$ cat src/rtl/cache_access_sequencer.sv
// Upstream address sequencer for the cache: walks a strided address stream,
// waits on each completion pulse, and tallies accesses and hits per run.
module cache_access_sequencer #(
    parameter int unsigned        ADDR_W     = 15,
    parameter int unsigned        CNT_W      = 14,
    parameter logic [ADDR_W-1:0]  START_ADDR = 15'd1024,
    parameter logic [ADDR_W-1:0]  STRIDE     = 15'd1,
    parameter int unsigned        NUM_ACCESS = 8192,
    parameter int unsigned        TIMEOUT    = 64
) (
    input  logic              clk,
    input  logic              rst,
    input  logic              start,
    input  logic              done_in,
    input  logic              hit_in,
    output logic [ADDR_W-1:0] addr,
    output logic              busy,
    output logic              finished,
    output logic [CNT_W-1:0]  access_count,
    output logic [CNT_W-1:0]  hit_count,
    output logic              timeout_err
);

    localparam logic [1:0] S_IDLE = 2'd0;
    localparam logic [1:0] S_GAP  = 2'd1;
    localparam logic [1:0] S_WAIT = 2'd2;
    localparam logic [1:0] S_FIN  = 2'd3;

    localparam logic [CNT_W-1:0] LAST_COUNT = CNT_W'(NUM_ACCESS);
    localparam logic [7:0]       WAIT_LIMIT = 8'(TIMEOUT - 1);

    logic [1:0]       state;
    logic [7:0]       wait_cnt;
    logic [CNT_W-1:0] count_next;

    always_comb begin
        count_next = access_count + CNT_W'(1);
    end

    always_ff @(posedge clk) begin
        if (!rst) begin
            state        <= S_IDLE;
            addr         <= START_ADDR;
            busy         <= 1'b0;
            finished     <= 1'b0;
            timeout_err  <= 1'b0;
            access_count <= '0;
            hit_count    <= '0;
            wait_cnt     <= '0;
        end else begin
            case (state)
                S_IDLE, S_FIN: begin
                    if (start) begin
                        state        <= S_GAP;
                        addr         <= START_ADDR;
                        access_count <= '0;
                        hit_count    <= '0;
                        timeout_err  <= 1'b0;
                        busy         <= 1'b1;
                        finished     <= 1'b0;
                    end
                end
                S_GAP: begin
                    wait_cnt <= '0;
                    state    <= S_WAIT;
                end
                S_WAIT: begin
                    // A completion on the limit cycle takes priority over the timeout.
                    if (done_in) begin
                        access_count <= count_next;
                        if (hit_in) begin
                            hit_count <= hit_count + CNT_W'(1);
                        end
                        if (count_next == LAST_COUNT) begin
                            state    <= S_FIN;
                            busy     <= 1'b0;
                            finished <= 1'b1;
                        end else begin
                            addr  <= addr + STRIDE;
                            state <= S_GAP;
                        end
                    end else if (wait_cnt == WAIT_LIMIT) begin
                        timeout_err <= 1'b1;
                        state       <= S_FIN;
                        busy        <= 1'b0;
                        finished    <= 1'b1;
                    end else begin
                        wait_cnt <= wait_cnt + 8'd1;
                    end
                end
                default: begin
                    state <= S_IDLE;
                end
            endcase
        end
    end

endmodule

$ cat config.mk
export PLATFORM = ihp-sg13g2
export DESIGN_NAME = cache_access_sequencer
export DESIGN_NICKNAME = d
export VERILOG_FILES = /design/src/rtl/cache_access_sequencer.sv
export SDC_FILE = /design/constraint.sdc
export NUM_CORES = 1
export LEC_CHECK = 0
export BUFFER_PORTS_ARGS = -buffer_cell sg13g2_buf_4
export CAP_MARGIN = 10
export CELL_PAD_IN_SITES_DETAIL_PLACEMENT = 1
export CELL_PAD_IN_SITES_GLOBAL_PLACEMENT = 1
export CORE_AREA = 20 20 132 135
export CTS_BUF_LIST = sg13g2_buf_16
export DETAILED_ROUTE_END_ITERATION = 10
export DIE_AREA = 0 0 152 155
export PLACE_DENSITY_LB_ADDON = 0.1
export SYNTH_ARGS = -nofsm -noshare
export SYNTH_HDL_FRONTEND = slang
export SYNTH_SLANG_ARGS = --single-unit
$ cat constraint.sdc
create_clock -name clk -period 2 [get_ports clk]
set_clock_uncertainty 0.15 [all_clocks]
set_input_delay 0.6 -clock clk [delete_from_list [all_inputs] [get_ports clk]]
set_output_delay 0.6 -clock clk [all_outputs]
set_load 0.02 [all_outputs]
======== Word-level counts from Yosys, hierarchy flattened ========
Index checks and enable logic that the tools add are counted.
W data, S select, Z words.
operators by class
  bitwise gates (word level) .............. 0
  $mul .................................... 0
  $add $sub $neg .......................... 4
  divide/modulo/power cells ............... 0
  shift-type cells ........................ 0
  magnitude comparators ................... 0
  equality and inequality tests ........... 14
  multiplexer cells ....................... 30
  reductions and logical operators ........ 11
operators with widths
  operator                 count
  $mux W14                 4
  $pmux W14 S2             2
  $mux W15                 3
  $pmux W15 S2             1
  $add A14 B1 Y14 const B  2
  $mux W8                  2
  $pmux W8 S2              1
  $reduce_and A4 Y1        4
  $add A15 B1 Y15 const B  1
  $eq A14 B14 Y1 const B   1
  $ne A2 B2 Y1 const B     7
  $mux W1                  9
  $add A8 B1 Y8 const B    1
  $eq A8 B6 Y1 const B     1
  $mux W2                  4
  $ne A3 B3 Y1 const B     2
  $pmux W1 S2              3
  $pmux W2 S3              1
  $reduce_and A3 Y1        2
  $eq A2 B2 Y1 const B     2
  $reduce_bool A2 Y1       2
  $eq A2 B1 Y1 const B     1
  $logic_not A2 Y1         1
  $reduce_and A2 Y1        1
  $reduce_or A2 Y1         1
storage, ports and cells
  memories ................................ 0
  ROM bits ................................ 0
  logic and storage cells ................. 67
  latch bits .............................. 0
  output and inout bits ................... 46
  memory bits (writable) .................. 0
  bits of input ports ..................... 5
  bits in registers ....................... 56

======== Longest topological paths before layout ========
Gate-level depths: netlist (run 1).
  word-level depth ........................ 5
  mapped depth ............................ 8
  depth with buffers taken out ............ 6

======== Worst setup path after synthesis (run 1) ========
OpenSTA, ideal clock, no wires.
  path kind ............................... input to register
  start ................................... in done_in
  end ..................................... reg addr[5]
  data required time ...................... 1712 ps
  library setup time ...................... 138 ps
  arrival time ............................ 1405 ps
  setup slack ............................. 307 ps
  cell stages on the path ................. 6
  path buffers ............................ 1
  cells stage by stage .................... buf_1 > nand2_1 > a21oi_1 > nor2b_1 > nand2b_1 > a221oi_1
on the way
  word-level cells in the longest chain between the ends .. 2
RTL lines
  item                                line  source
  start, declared                     14    input logic done_in,
  $ne A2 B2 Y1 (no source line)       n/a
  $reduce_and A4 Y1 (no source line)  n/a
  end signal, assigned                79    addr <= addr + STRIDE;
  end, declared                       16    output logic [ADDR_W-1:0] addr,
No other way between the ends.
A chain may end at the register's enable or synchronous reset.

======== Worst setup path in the final report (run 1) ========
  start ................................... in start
  end ..................................... reg hit_count[5]
on the way
  word-level cells in the longest chain between the ends .. 2
RTL lines
  item                                line  source
  start, declared                     13    input logic start,
  $ne A2 B2 Y1 (no source line)       n/a
  $reduce_and A4 Y1 (no source line)  n/a
  end signal, assigned                72    hit_count <= hit_count + CNT_W'(1);
  end, declared                       20    output logic [CNT_W-1:0] hit_count,
No other way between the ends.

==> flow_summary_export.csv, run 1 <==
group,metric,value,unit
drt,via_per_inst,5.55,
global_routing,grt_max_degree,9,
drt,drtAntennaViolNets,0,
timing,drv_fanout,0,
floorplanning,initial_utilization,44.5,%
worst_setup_path,end_kind,"flip-flop",
global_routing,grt_first_pass_wirelength,18200,um
timing,finalSetupViolations,0,
timing,finalHoldViolCount,0,
cts,cts_resized,0,
final_layout,layout_common_cells,"dfrbpq_1 (56), tiehi (56), buf_4 (51), nor2_1 (47), nand3_1 (29)",
cts,root_buffer,"buf_16",
timing,setup_tns,0,ps
timing,fmaxAchievable,0.557,GHz
drt,wl_per_cell,23.9,um
worst_setup_path,start_kind,"input pin",
cts,cts-hold-fix-buffers,0,
final_layout,n_fill_cell,815,
timing,drv_slew,0,
timing,holdWs,140,ps
worst_setup_path,cpMaxStageDelayCell,"a21oi_1",
worst_setup_path,crit_buf_inv,2,
logic_synthesis,netlist_area,5460,um^2
final_layout,final_util,58.1,%
timing,period_share,89.7,%
worst_setup_path,critPathMaxStageDelay,280,ps
global_routing,grtUsageTotal,6.71,%
power,p_per_area,381,nW/um^2
worst_setup_path,critPathRequiredTime,1890,ps
floorplanning,io_pins,51,
cts,h-tree-depth,3,
floorplanning,tapCellCount,0,
timing,fin_crit,1790,ps
final_layout,multiInputGateArea,2490,um^2
logic_synthesis,synth-seq-area-share,50.3,%
worst_setup_path,critPathMaxFanout,8,
placement,hpwlAfterDp,9040,um
global_routing,grt_pass1_vias,2835,
cts,clk_pin_slew,20,ps
logic_synthesis,ys_ff_latch,56,
floorplanning,die_w,152,um
drt,metal3WireLength,4370,um
drt,totalWireLength,11300,um
cts,clock_latency,160,ps
logic_synthesis,synth_cells,343,
worst_setup_path,arrival,1680,ps
final_layout,stdcell_area,7120,um^2
timing,setup_ws,206,ps
timing,grt_setup_unrepaired,"false",
placement,numPortBuffers,50,
timing,tightest_slew,331,ps
cts,clock_sinks,56,
worst_setup_path,path_cells,"buf_4, nor2b_1, nand2_1, a21oi_1, buf_8, nand4_1, xor2_1, nor2_1",
drt,first_pass_iters,4,
drt,dr.first_iter.drc_count,94,
drt,wirelength_metal2,6830,um
worst_hold_path,hold_path_class,"reg -> reg",
drt,drc,0,
timing,slew_headroom,86.8,%
floorplanning,core,12300,um^2
final_layout,syn_to_final_growth,30.5,%
logic_synthesis,synth_ff_type,"dfrbpq_1",
cts,cts_buffer_depth,2,
placement,place.gp.congestion,0.513,
global_routing,overflow,0,
placement,placed_area,6710,um^2
worst_setup_path,crit_type,"in -> reg",
global_routing,grt_antenna_before_repair,0,
job,drv_cap,0,
final_layout,antennaDiodeCount,0,
drt,vias,2618,
final_layout,regArea,2740,um^2
final_layout,nets,479,
cts,postCtsSetupBuffers,0,
placement,dp_slack,43.6,ps
floorplanning,rows,29,
drt,wl_metal4,90,um
cts,cts_buffers,9,
logic_synthesis,yosysWarnings,1,
logic_synthesis,synth_cell_types,31,
power,p_leak,317,nW
floorplanning,die_h,155,um
power,peakVddDrop,3.80,mV
floorplanning,die_area,23600,um^2
final_layout,drive_gt1_share,14.0,%
cts,cts_tree,"built",
worst_setup_path,path_delay_family,"simple AND/OR/NAND/NOR gates",
logic_synthesis,postSynthAreaPerCell,15.9,um^2
status,status,"complete, no violations",
[synthesized netlist by cell type, drive strengths merged (3+ instances only)]
| cell type | n | area [um^2] |
|---|---|---|
| nor4 | 5 | 65.3 |
| and2 | 13 | 118 |
| buf | 15 | 131 |
| xnor2 | 6 | 87.1 |
| nand2b | 6 | 54.4 |
| a22oi | 7 | 75.9 |
| nand3 | 29 | 263 |
| xor2 | 18 | 261 |
| dfrbpq | 56 | 2740 |
| nor2b | 7 | 63.5 |
| nand2 | 23 | 167 |
| o21ai | 26 | 236 |
| a21o | 4 | 50.8 |
| nand3b | 4 | 50.8 |
| nand4 | 13 | 142 |
| a221oi | 3 | 43.5 |
| nor3 | 10 | 98.0 |
| a21oi | 22 | 205 |
| nor2 | 47 | 341 |
| inv | 15 | 81.6 |
| and3 | 5 | 63.5 |
[path summary, 6_finish.rpt]
check	cells after the start	endpoint	slack [ps]	startpoint
max	8	hit_count[5]$_SDFFE_PN0P_	210	start
min	2	finished$_SDFFE_PN0P_	140	finished$_SDFFE_PN0P_
max reg2reg	8	hit_count[5]$_SDFFE_PN0P_	330	state[0]$_SDFFE_PN0P_
min reg2reg	2	finished$_SDFFE_PN0P_	140	finished$_SDFFE_PN0P_
[cells by family after synthesis]
kind of cell | count (synthesis) | synth area share [%]
flip-flops | 56 | 50.3
multiplexers | 2 | 0.665
XOR/XNOR | 24 | 6.38
AND/OR/NAND/NOR | 168 | 27.5
buffers and inverters | 30 | 3.89
other | 1 | 0.133
AO/OA/AOI/OAI | 62 | 11.2
[power by group]
| group | switching [mW] | total (mW) | internal [mW] |
|---|---|---|---|
| registers | 0.0106 | 1.55 | 1.54 |
| logic | 0.127 | 0.195 | 0.0671 |
| clock network | 0.316 | 0.971 | 0.654 |
[layout make-up]
class | instances | share of cell area, %
flip-flops and latches | 56 | 38.5
multi-input cells | 256 | 35.0
repair buffers | 80 | 13.8
clock buffers | 9 | 5.73
tie cells | 56 | 5.71
inverters | 15 | 1.15
[sequential cells by signal (all words and copies together), names as in the netlist]
signal	count
timeout_err	1
hit_count	14
addr	15
wait_cnt	8
busy	1
state	2
finished	1
access_count	14
[worst register-to-register path: cells and delay by family, from the launching register on]
family,cells,stage delay [ps]
xor gates and xnor gates,1,130
buffers and inverters,2,320
DFF,1,220
AOI/OAI and AO/OA,2,420
and+or+nand+nor,3,310
[stage by stage]
step / cells / power [mW]
after floorplan: 398 / 1.68
after global placement: 463 / 1.75
after detailed placement: 463 / 1.75
after CTS: 472 / 2.73
after global routing: 472 / 2.80
final: 472 / 2.71
[per-layer routing]
| layer | GRT usage [%] | vias to the layer above | part of all wire (%) |
|---|---|---|---|
| Metal5 | 0 | - | 0 |
| Metal4 | 0 | 0 | 0.80 |
| Metal3 | 9.20 | 18 | 39 |
| Metal1 | - | 1430 | - |
| Metal2 | 18.9 | 1170 | 61 |
(Power assumes the default switching activity.)
==> inputs of run 2 (changes only) <==
CELL_PAD_IN_SITES_DETAIL_PLACEMENT = unset   (was 1)
CELL_PAD_IN_SITES_GLOBAL_PLACEMENT = unset   (was 1)
CORE_AREA = 20 20 119 122   (was 20 20 132 135)
DIE_AREA = 0 0 139 142   (was 0 0 152 155)
==> flow_summary_export.csv, run 2 (synthesis gave the netlist of run 1 again) <==
group,metric,value,unit
timing,slew_headroom,86.8,%
final_layout,stdcell_area,7060,um^2
timing,fmaxAchievable,0.552,GHz
drt,dr.first_iter.drc_count,124,
global_routing,grt_antenna_before_repair,0,
worst_hold_path,hold_path_class,"reg -> reg",
placement,numPortBuffers,50,
cts,postCtsSetupBuffers,0,
final_layout,largest_register_ffs,15,
timing,setup_tns,0,ps
final_layout,syn_to_final_growth,29.4,%
timing,tightest_slew,332,ps
drt,totalWireLength,10300,um
cts,h-tree-depth,3,
drt,metal3WireLength,4100,um
cts,clk_pin_slew,20,ps
final_layout,top_regs,"addr x15, access_count x14, hit_count x14",
floorplanning,rows,26,
cts,cts_buffers,9,
placement,place_inst,457,
job,drv_cap,0,
power,p_leak,203,nW
timing,finalHoldViolCount,0,
floorplanning,core,9670,um^2
cts,cts_resized,0,
status,status,"complete, no violations",
drt,wirelength_metal2,5890,um
timing,fin_crit,1810,ps
worst_setup_path,start_kind,"input pin",
global_routing,grt_pass1_vias,2681,
drt,first_pass_iters,4,
timing,drv_fanout,0,
placement,placed_area,6650,um^2
final_layout,nets,473,
worst_setup_path,path_cells,"buf_4, nor2b_1, nand2_1, a21oi_1, buf_8, nand4_1, xor2_1, nor2_1",
final_layout,regMostFlops,"addr",
final_layout,drive_gt1_share,14.2,%
floorplanning,tapCellCount,0,
cts,root_buffer,"buf_16",
drt,wl_per_cell,22.2,um
floorplanning,die_h,142,um
drt,drtAntennaViolNets,0,
floorplanning,initial_utilization,56.4,%
final_layout,n_fill_cell,476,
timing,finalSetupViolations,0,
timing,period_share,90.5,%
floorplanning,die_w,139,um
worst_setup_path,cpMaxStageDelayCell,"a21oi_1",
final_layout,antennaDiodeCount,0,
worst_setup_path,arrival,1700,ps
worst_setup_path,critPathMaxStageDelay,280,ps
timing,drv_slew,0,
drt,drc,0,
drt,via_per_inst,5.76,
placement,place.gp.congestion,0.488,
global_routing,overflow,0,
final_layout,layoutNonFillerInstCount,466,
cts,clock_sinks,56,
worst_setup_path,critPathMaxFanout,8,
final_layout,layout_common_cells,"dfrbpq_1 (56), tiehi (56), buf_4 (51), nor2_1 (47), nand3_1 (29)",
global_routing,grtUsageTotal,7.39,%
cts,clock_latency,160,ps
cts,cts_buffer_depth,2,
placement,hpwlAfterDp,7790,um
floorplanning,die_area,19700,um^2
global_routing,grt_max_degree,9,
cts,cts-hold-fix-buffers,0,
timing,grt_setup_unrepaired,"false",
worst_setup_path,critPathRequiredTime,1890,ps
drt,wl_metal4,354,um
drt,vias,2684,
power,p_per_area,382,nW/um^2
global_routing,grt_first_pass_wirelength,16900,um
floorplanning,io_pins,51,
worst_setup_path,end_kind,"flip-flop",
power,peakVddDrop,3.60,mV
power,power,2.70,mW
cts,cts_tree,"built",
worst_setup_path,crit_type,"in -> reg",
run 2: cell count changes in the layout (fill, tap and decap cells not counted):
cell,before,now
buf_1,26,20
buf_2,1,2
buf_8,2,1
run 2: metal layers:
metal,vias up,track usage [%],share of wire (%)
Metal1,1423,-,-
Metal2,1188,20.7,57
Metal3,73,10.3,40
Metal4,0,0,3.4
Metal5,-,0,0
run 2: metrics by stage:
step | hold slack, ps | util, % | setup WS, ps
after detailed placement | 136 | 68.8 | 49.1
after CTS | 154 | 73.0 | 190
after floorplan | 149 | - | 307
after global routing | 164 | 73.0 | 114
final | 147 | 73.0 | 189
after global placement | 131 | 68.8 | 89.7
run 2: final cells by class:
type | instances | area (um^2) | share of cell area [%]
Sequential cell | 56 | 2740 | 38.8
Clock buffer | 9 | 408 | 5.78
Multi-Input combinational cell | 256 | 2490 | 35.3
Inverter | 15 | 81.6 | 1.16
Timing Repair Buffer | 74 | 927 | 13.1
Tie cell | 56 | 406 | 5.76
run 2: path summary, 6_finish.rpt:
kind,start,endpoint,slack (ps),depth (start not counted)
worst max-delay path,start,hit_count[13]$_SDFFE_PN0P_,190,8
worst min-delay path,timeout_err$_SDFFE_PN0P_,timeout_err$_SDFFE_PN0P_,150,2
worst max register to register,access_count[4]$_SDFFE_PN0P_,addr[10]$_SDFFE_PN1P_,300,7
worst min register to register,timeout_err$_SDFFE_PN0P_,timeout_err$_SDFFE_PN0P_,150,2
run 2: where the power goes:
group | internal, mW | switching (mW)
registers | 1.54 | 0.0113
clock network | 0.654 | 0.313
logic | 0.0619 | 0.122
total | 2.25 | 0.445
run 2: critical path, delay by kind of cell:
family,cells,cell delay [ps]
buffers and inverters,2,250
AND/OR/NAND/NOR,4,440
XOR/XNOR,1,140
AO/OA/AOI/OAI,1,280
==> inputs of run 3 (changes only) <==
PLACE_DENSITY = 0.83   (was unset)
PLACE_DENSITY_LB_ADDON = unset   (was 0.1)
==> flow_summary_export.csv, run 3 (synthesis gave the netlist of run 1 again) <==
group,metric,value,unit
final_layout,largest_register_ffs,15,
final_layout,regMostFlops,"addr",
cts,cts_tree,"built",
cts,root_buffer,"buf_16",
timing,holdWs,148,ps
worst_setup_path,ff2ff_path_depth,7,
floorplanning,die_area,19700,um^2
cts,h-tree-depth,3,
final_layout,top_regs,"addr x15, access_count x14, hit_count x14",
power,power_frac_seq,57.6,%
placement,place_inst,459,
timing,setup_ws,234,ps
cts,cts-hold-fix-buffers,0,
power,p_leak,207,nW
job,drv_cap,0,
timing,setup_tns,0,ps
timing,fmaxAchievable,0.566,GHz
cts,cts_resized,0,
floorplanning,tapCellCount,0,
cts,postCtsSetupBuffers,0,
floorplanning,rows,26,
global_routing,grt_max_degree,9,
worst_setup_path,arrival,1650,ps
drt,wl_per_cell,21.8,um
global_routing,grt_pass1_vias,2612,
global_routing,grt_antenna_before_repair,0,
cts,cts_buffer_depth,2,
timing,finalSetupViolations,0,
global_routing,overflow,0,
placement,hpwlAfterDp,7950,um
final_layout,layout_common_cells,"dfrbpq_1 (56), tiehi (56), buf_4 (50), nor2_1 (47), nand3_1 (29)",
worst_setup_path,start_kind,"input pin",
final_layout,syn_to_final_growth,29.2,%
final_layout,n_fill_cell,451,
timing,tightest_slew,315,ps
worst_setup_path,end_kind,"flip-flop",
placement,dp_slack,87.1,ps
global_routing,grtUsageTotal,7.25,%
global_routing,grt_first_pass_wirelength,16400,um
floorplanning,io_pins,51,
power,p_per_area,382,nW/um^2
floorplanning,die_w,139,um
worst_setup_path,crit_type,"in -> reg",
final_layout,layoutNonFillerInstCount,468,
timing,slew_headroom,87.4,%
drt,vias,2718,
drt,totalWireLength,10200,um
drt,first_pass_iters,4,
power,p_sw,0.440,mW
drt,dr.first_iter.drc_count,165,
cts,clk_pin_slew,20,ps
worst_hold_path,hold_path_class,"reg -> reg",
worst_setup_path,critPathMaxFanout,8,
final_layout,final_util,72.9,%
power,clockPowerShare,35.7,%
placement,place.gp.congestion,0.494,
final_layout,antennaDiodeCount,0,
power,p_int,2.25,mW
final_layout,drive_gt1_share,13.2,%
status,status,"complete, no violations",
drt,drc,0,
timing,drv_fanout,0,
cts,clock_latency,160,ps
placement,numPortBuffers,50,
power,switching_share,16.3,%
floorplanning,die_h,142,um
timing,fin_crit,1770,ps
cts,cts_buffers,9,
final_layout,nets,475,
cts,clock_sinks,56,
timing,grt_setup_unrepaired,"false",
timing,period_share,88.3,%
worst_hold_path,min_path_cells,1,
power,p_comb_share,6.7,%
timing,finalHoldViolCount,0,
drt,drtAntennaViolNets,0,
floorplanning,core,9670,um^2
floorplanning,initial_utilization,56.4,%
worst_setup_path,critPathRequiredTime,1880,ps
power,peakVddDrop,3.81,mV
drt,via_per_inst,5.81,
timing,drv_slew,0,
[run 3: final timing paths]
path / from / end / slack [ps]
worst max register to register: access_count[5]$_SDFFE_PN0P_ / addr[9]$_SDFFE_PN0P_ / 290
worst max-delay path: start / hit_count[8]$_SDFFE_PN0P_ / 230
worst min register to register: addr[10]$_SDFFE_PN1P_ / addr[10]$_SDFFE_PN1P_ / 150
worst min-delay path: addr[10]$_SDFFE_PN1P_ / addr[10]$_SDFFE_PN1P_ / 150
[run 3: through the flow]
stage	power [mW]	cell area, um^2
finish	2.69	7050
global route	2.76	7050
CTS	2.70	7050
detailed placement	1.74	6640
global placement	1.73	6640
floorplan	1.68	5860
[run 3: per-layer routing]
metal   vias up  global-route usage, %  wire, um
Metal5        -                      0         0
Metal4        0                      0       386
Metal3       87                   9.96      4080
Metal2     1201                   20.5      5730
Metal1     1430                      -         -
[run 3: area by class of cell]
class / instances / area [um^2] / share of cell area, %
Tie cell: 56 / 406 / 5.77
Inverter: 15 / 81.6 / 1.16
Timing Repair Buffer: 76 / 914 / 13.0
Sequential cell: 56 / 2740 / 38.9
Clock buffer: 9 / 408 / 5.79
Multi-Input combinational cell: 256 / 2490 / 35.4
[run 3: worst max-delay path, stage by stage]
cell,delay [ps]
buf_4,80
nor2b_1,150
nand2_1,130
a21oi_1,130
buf_1,200
nand4_1,160
xor2_1,130
nor2_1,70
[run 3: power by group through the flow]
stage	Combinational [mW]	Clock [mW]	Sequential, mW
floorplan	0.115	0	1.56
global placement	0.170	0	1.56
detailed placement	0.177	0	1.56
CTS	0.178	0.976	1.55
global route	0.199	1.01	1.55
finish	0.180	0.961	1.55
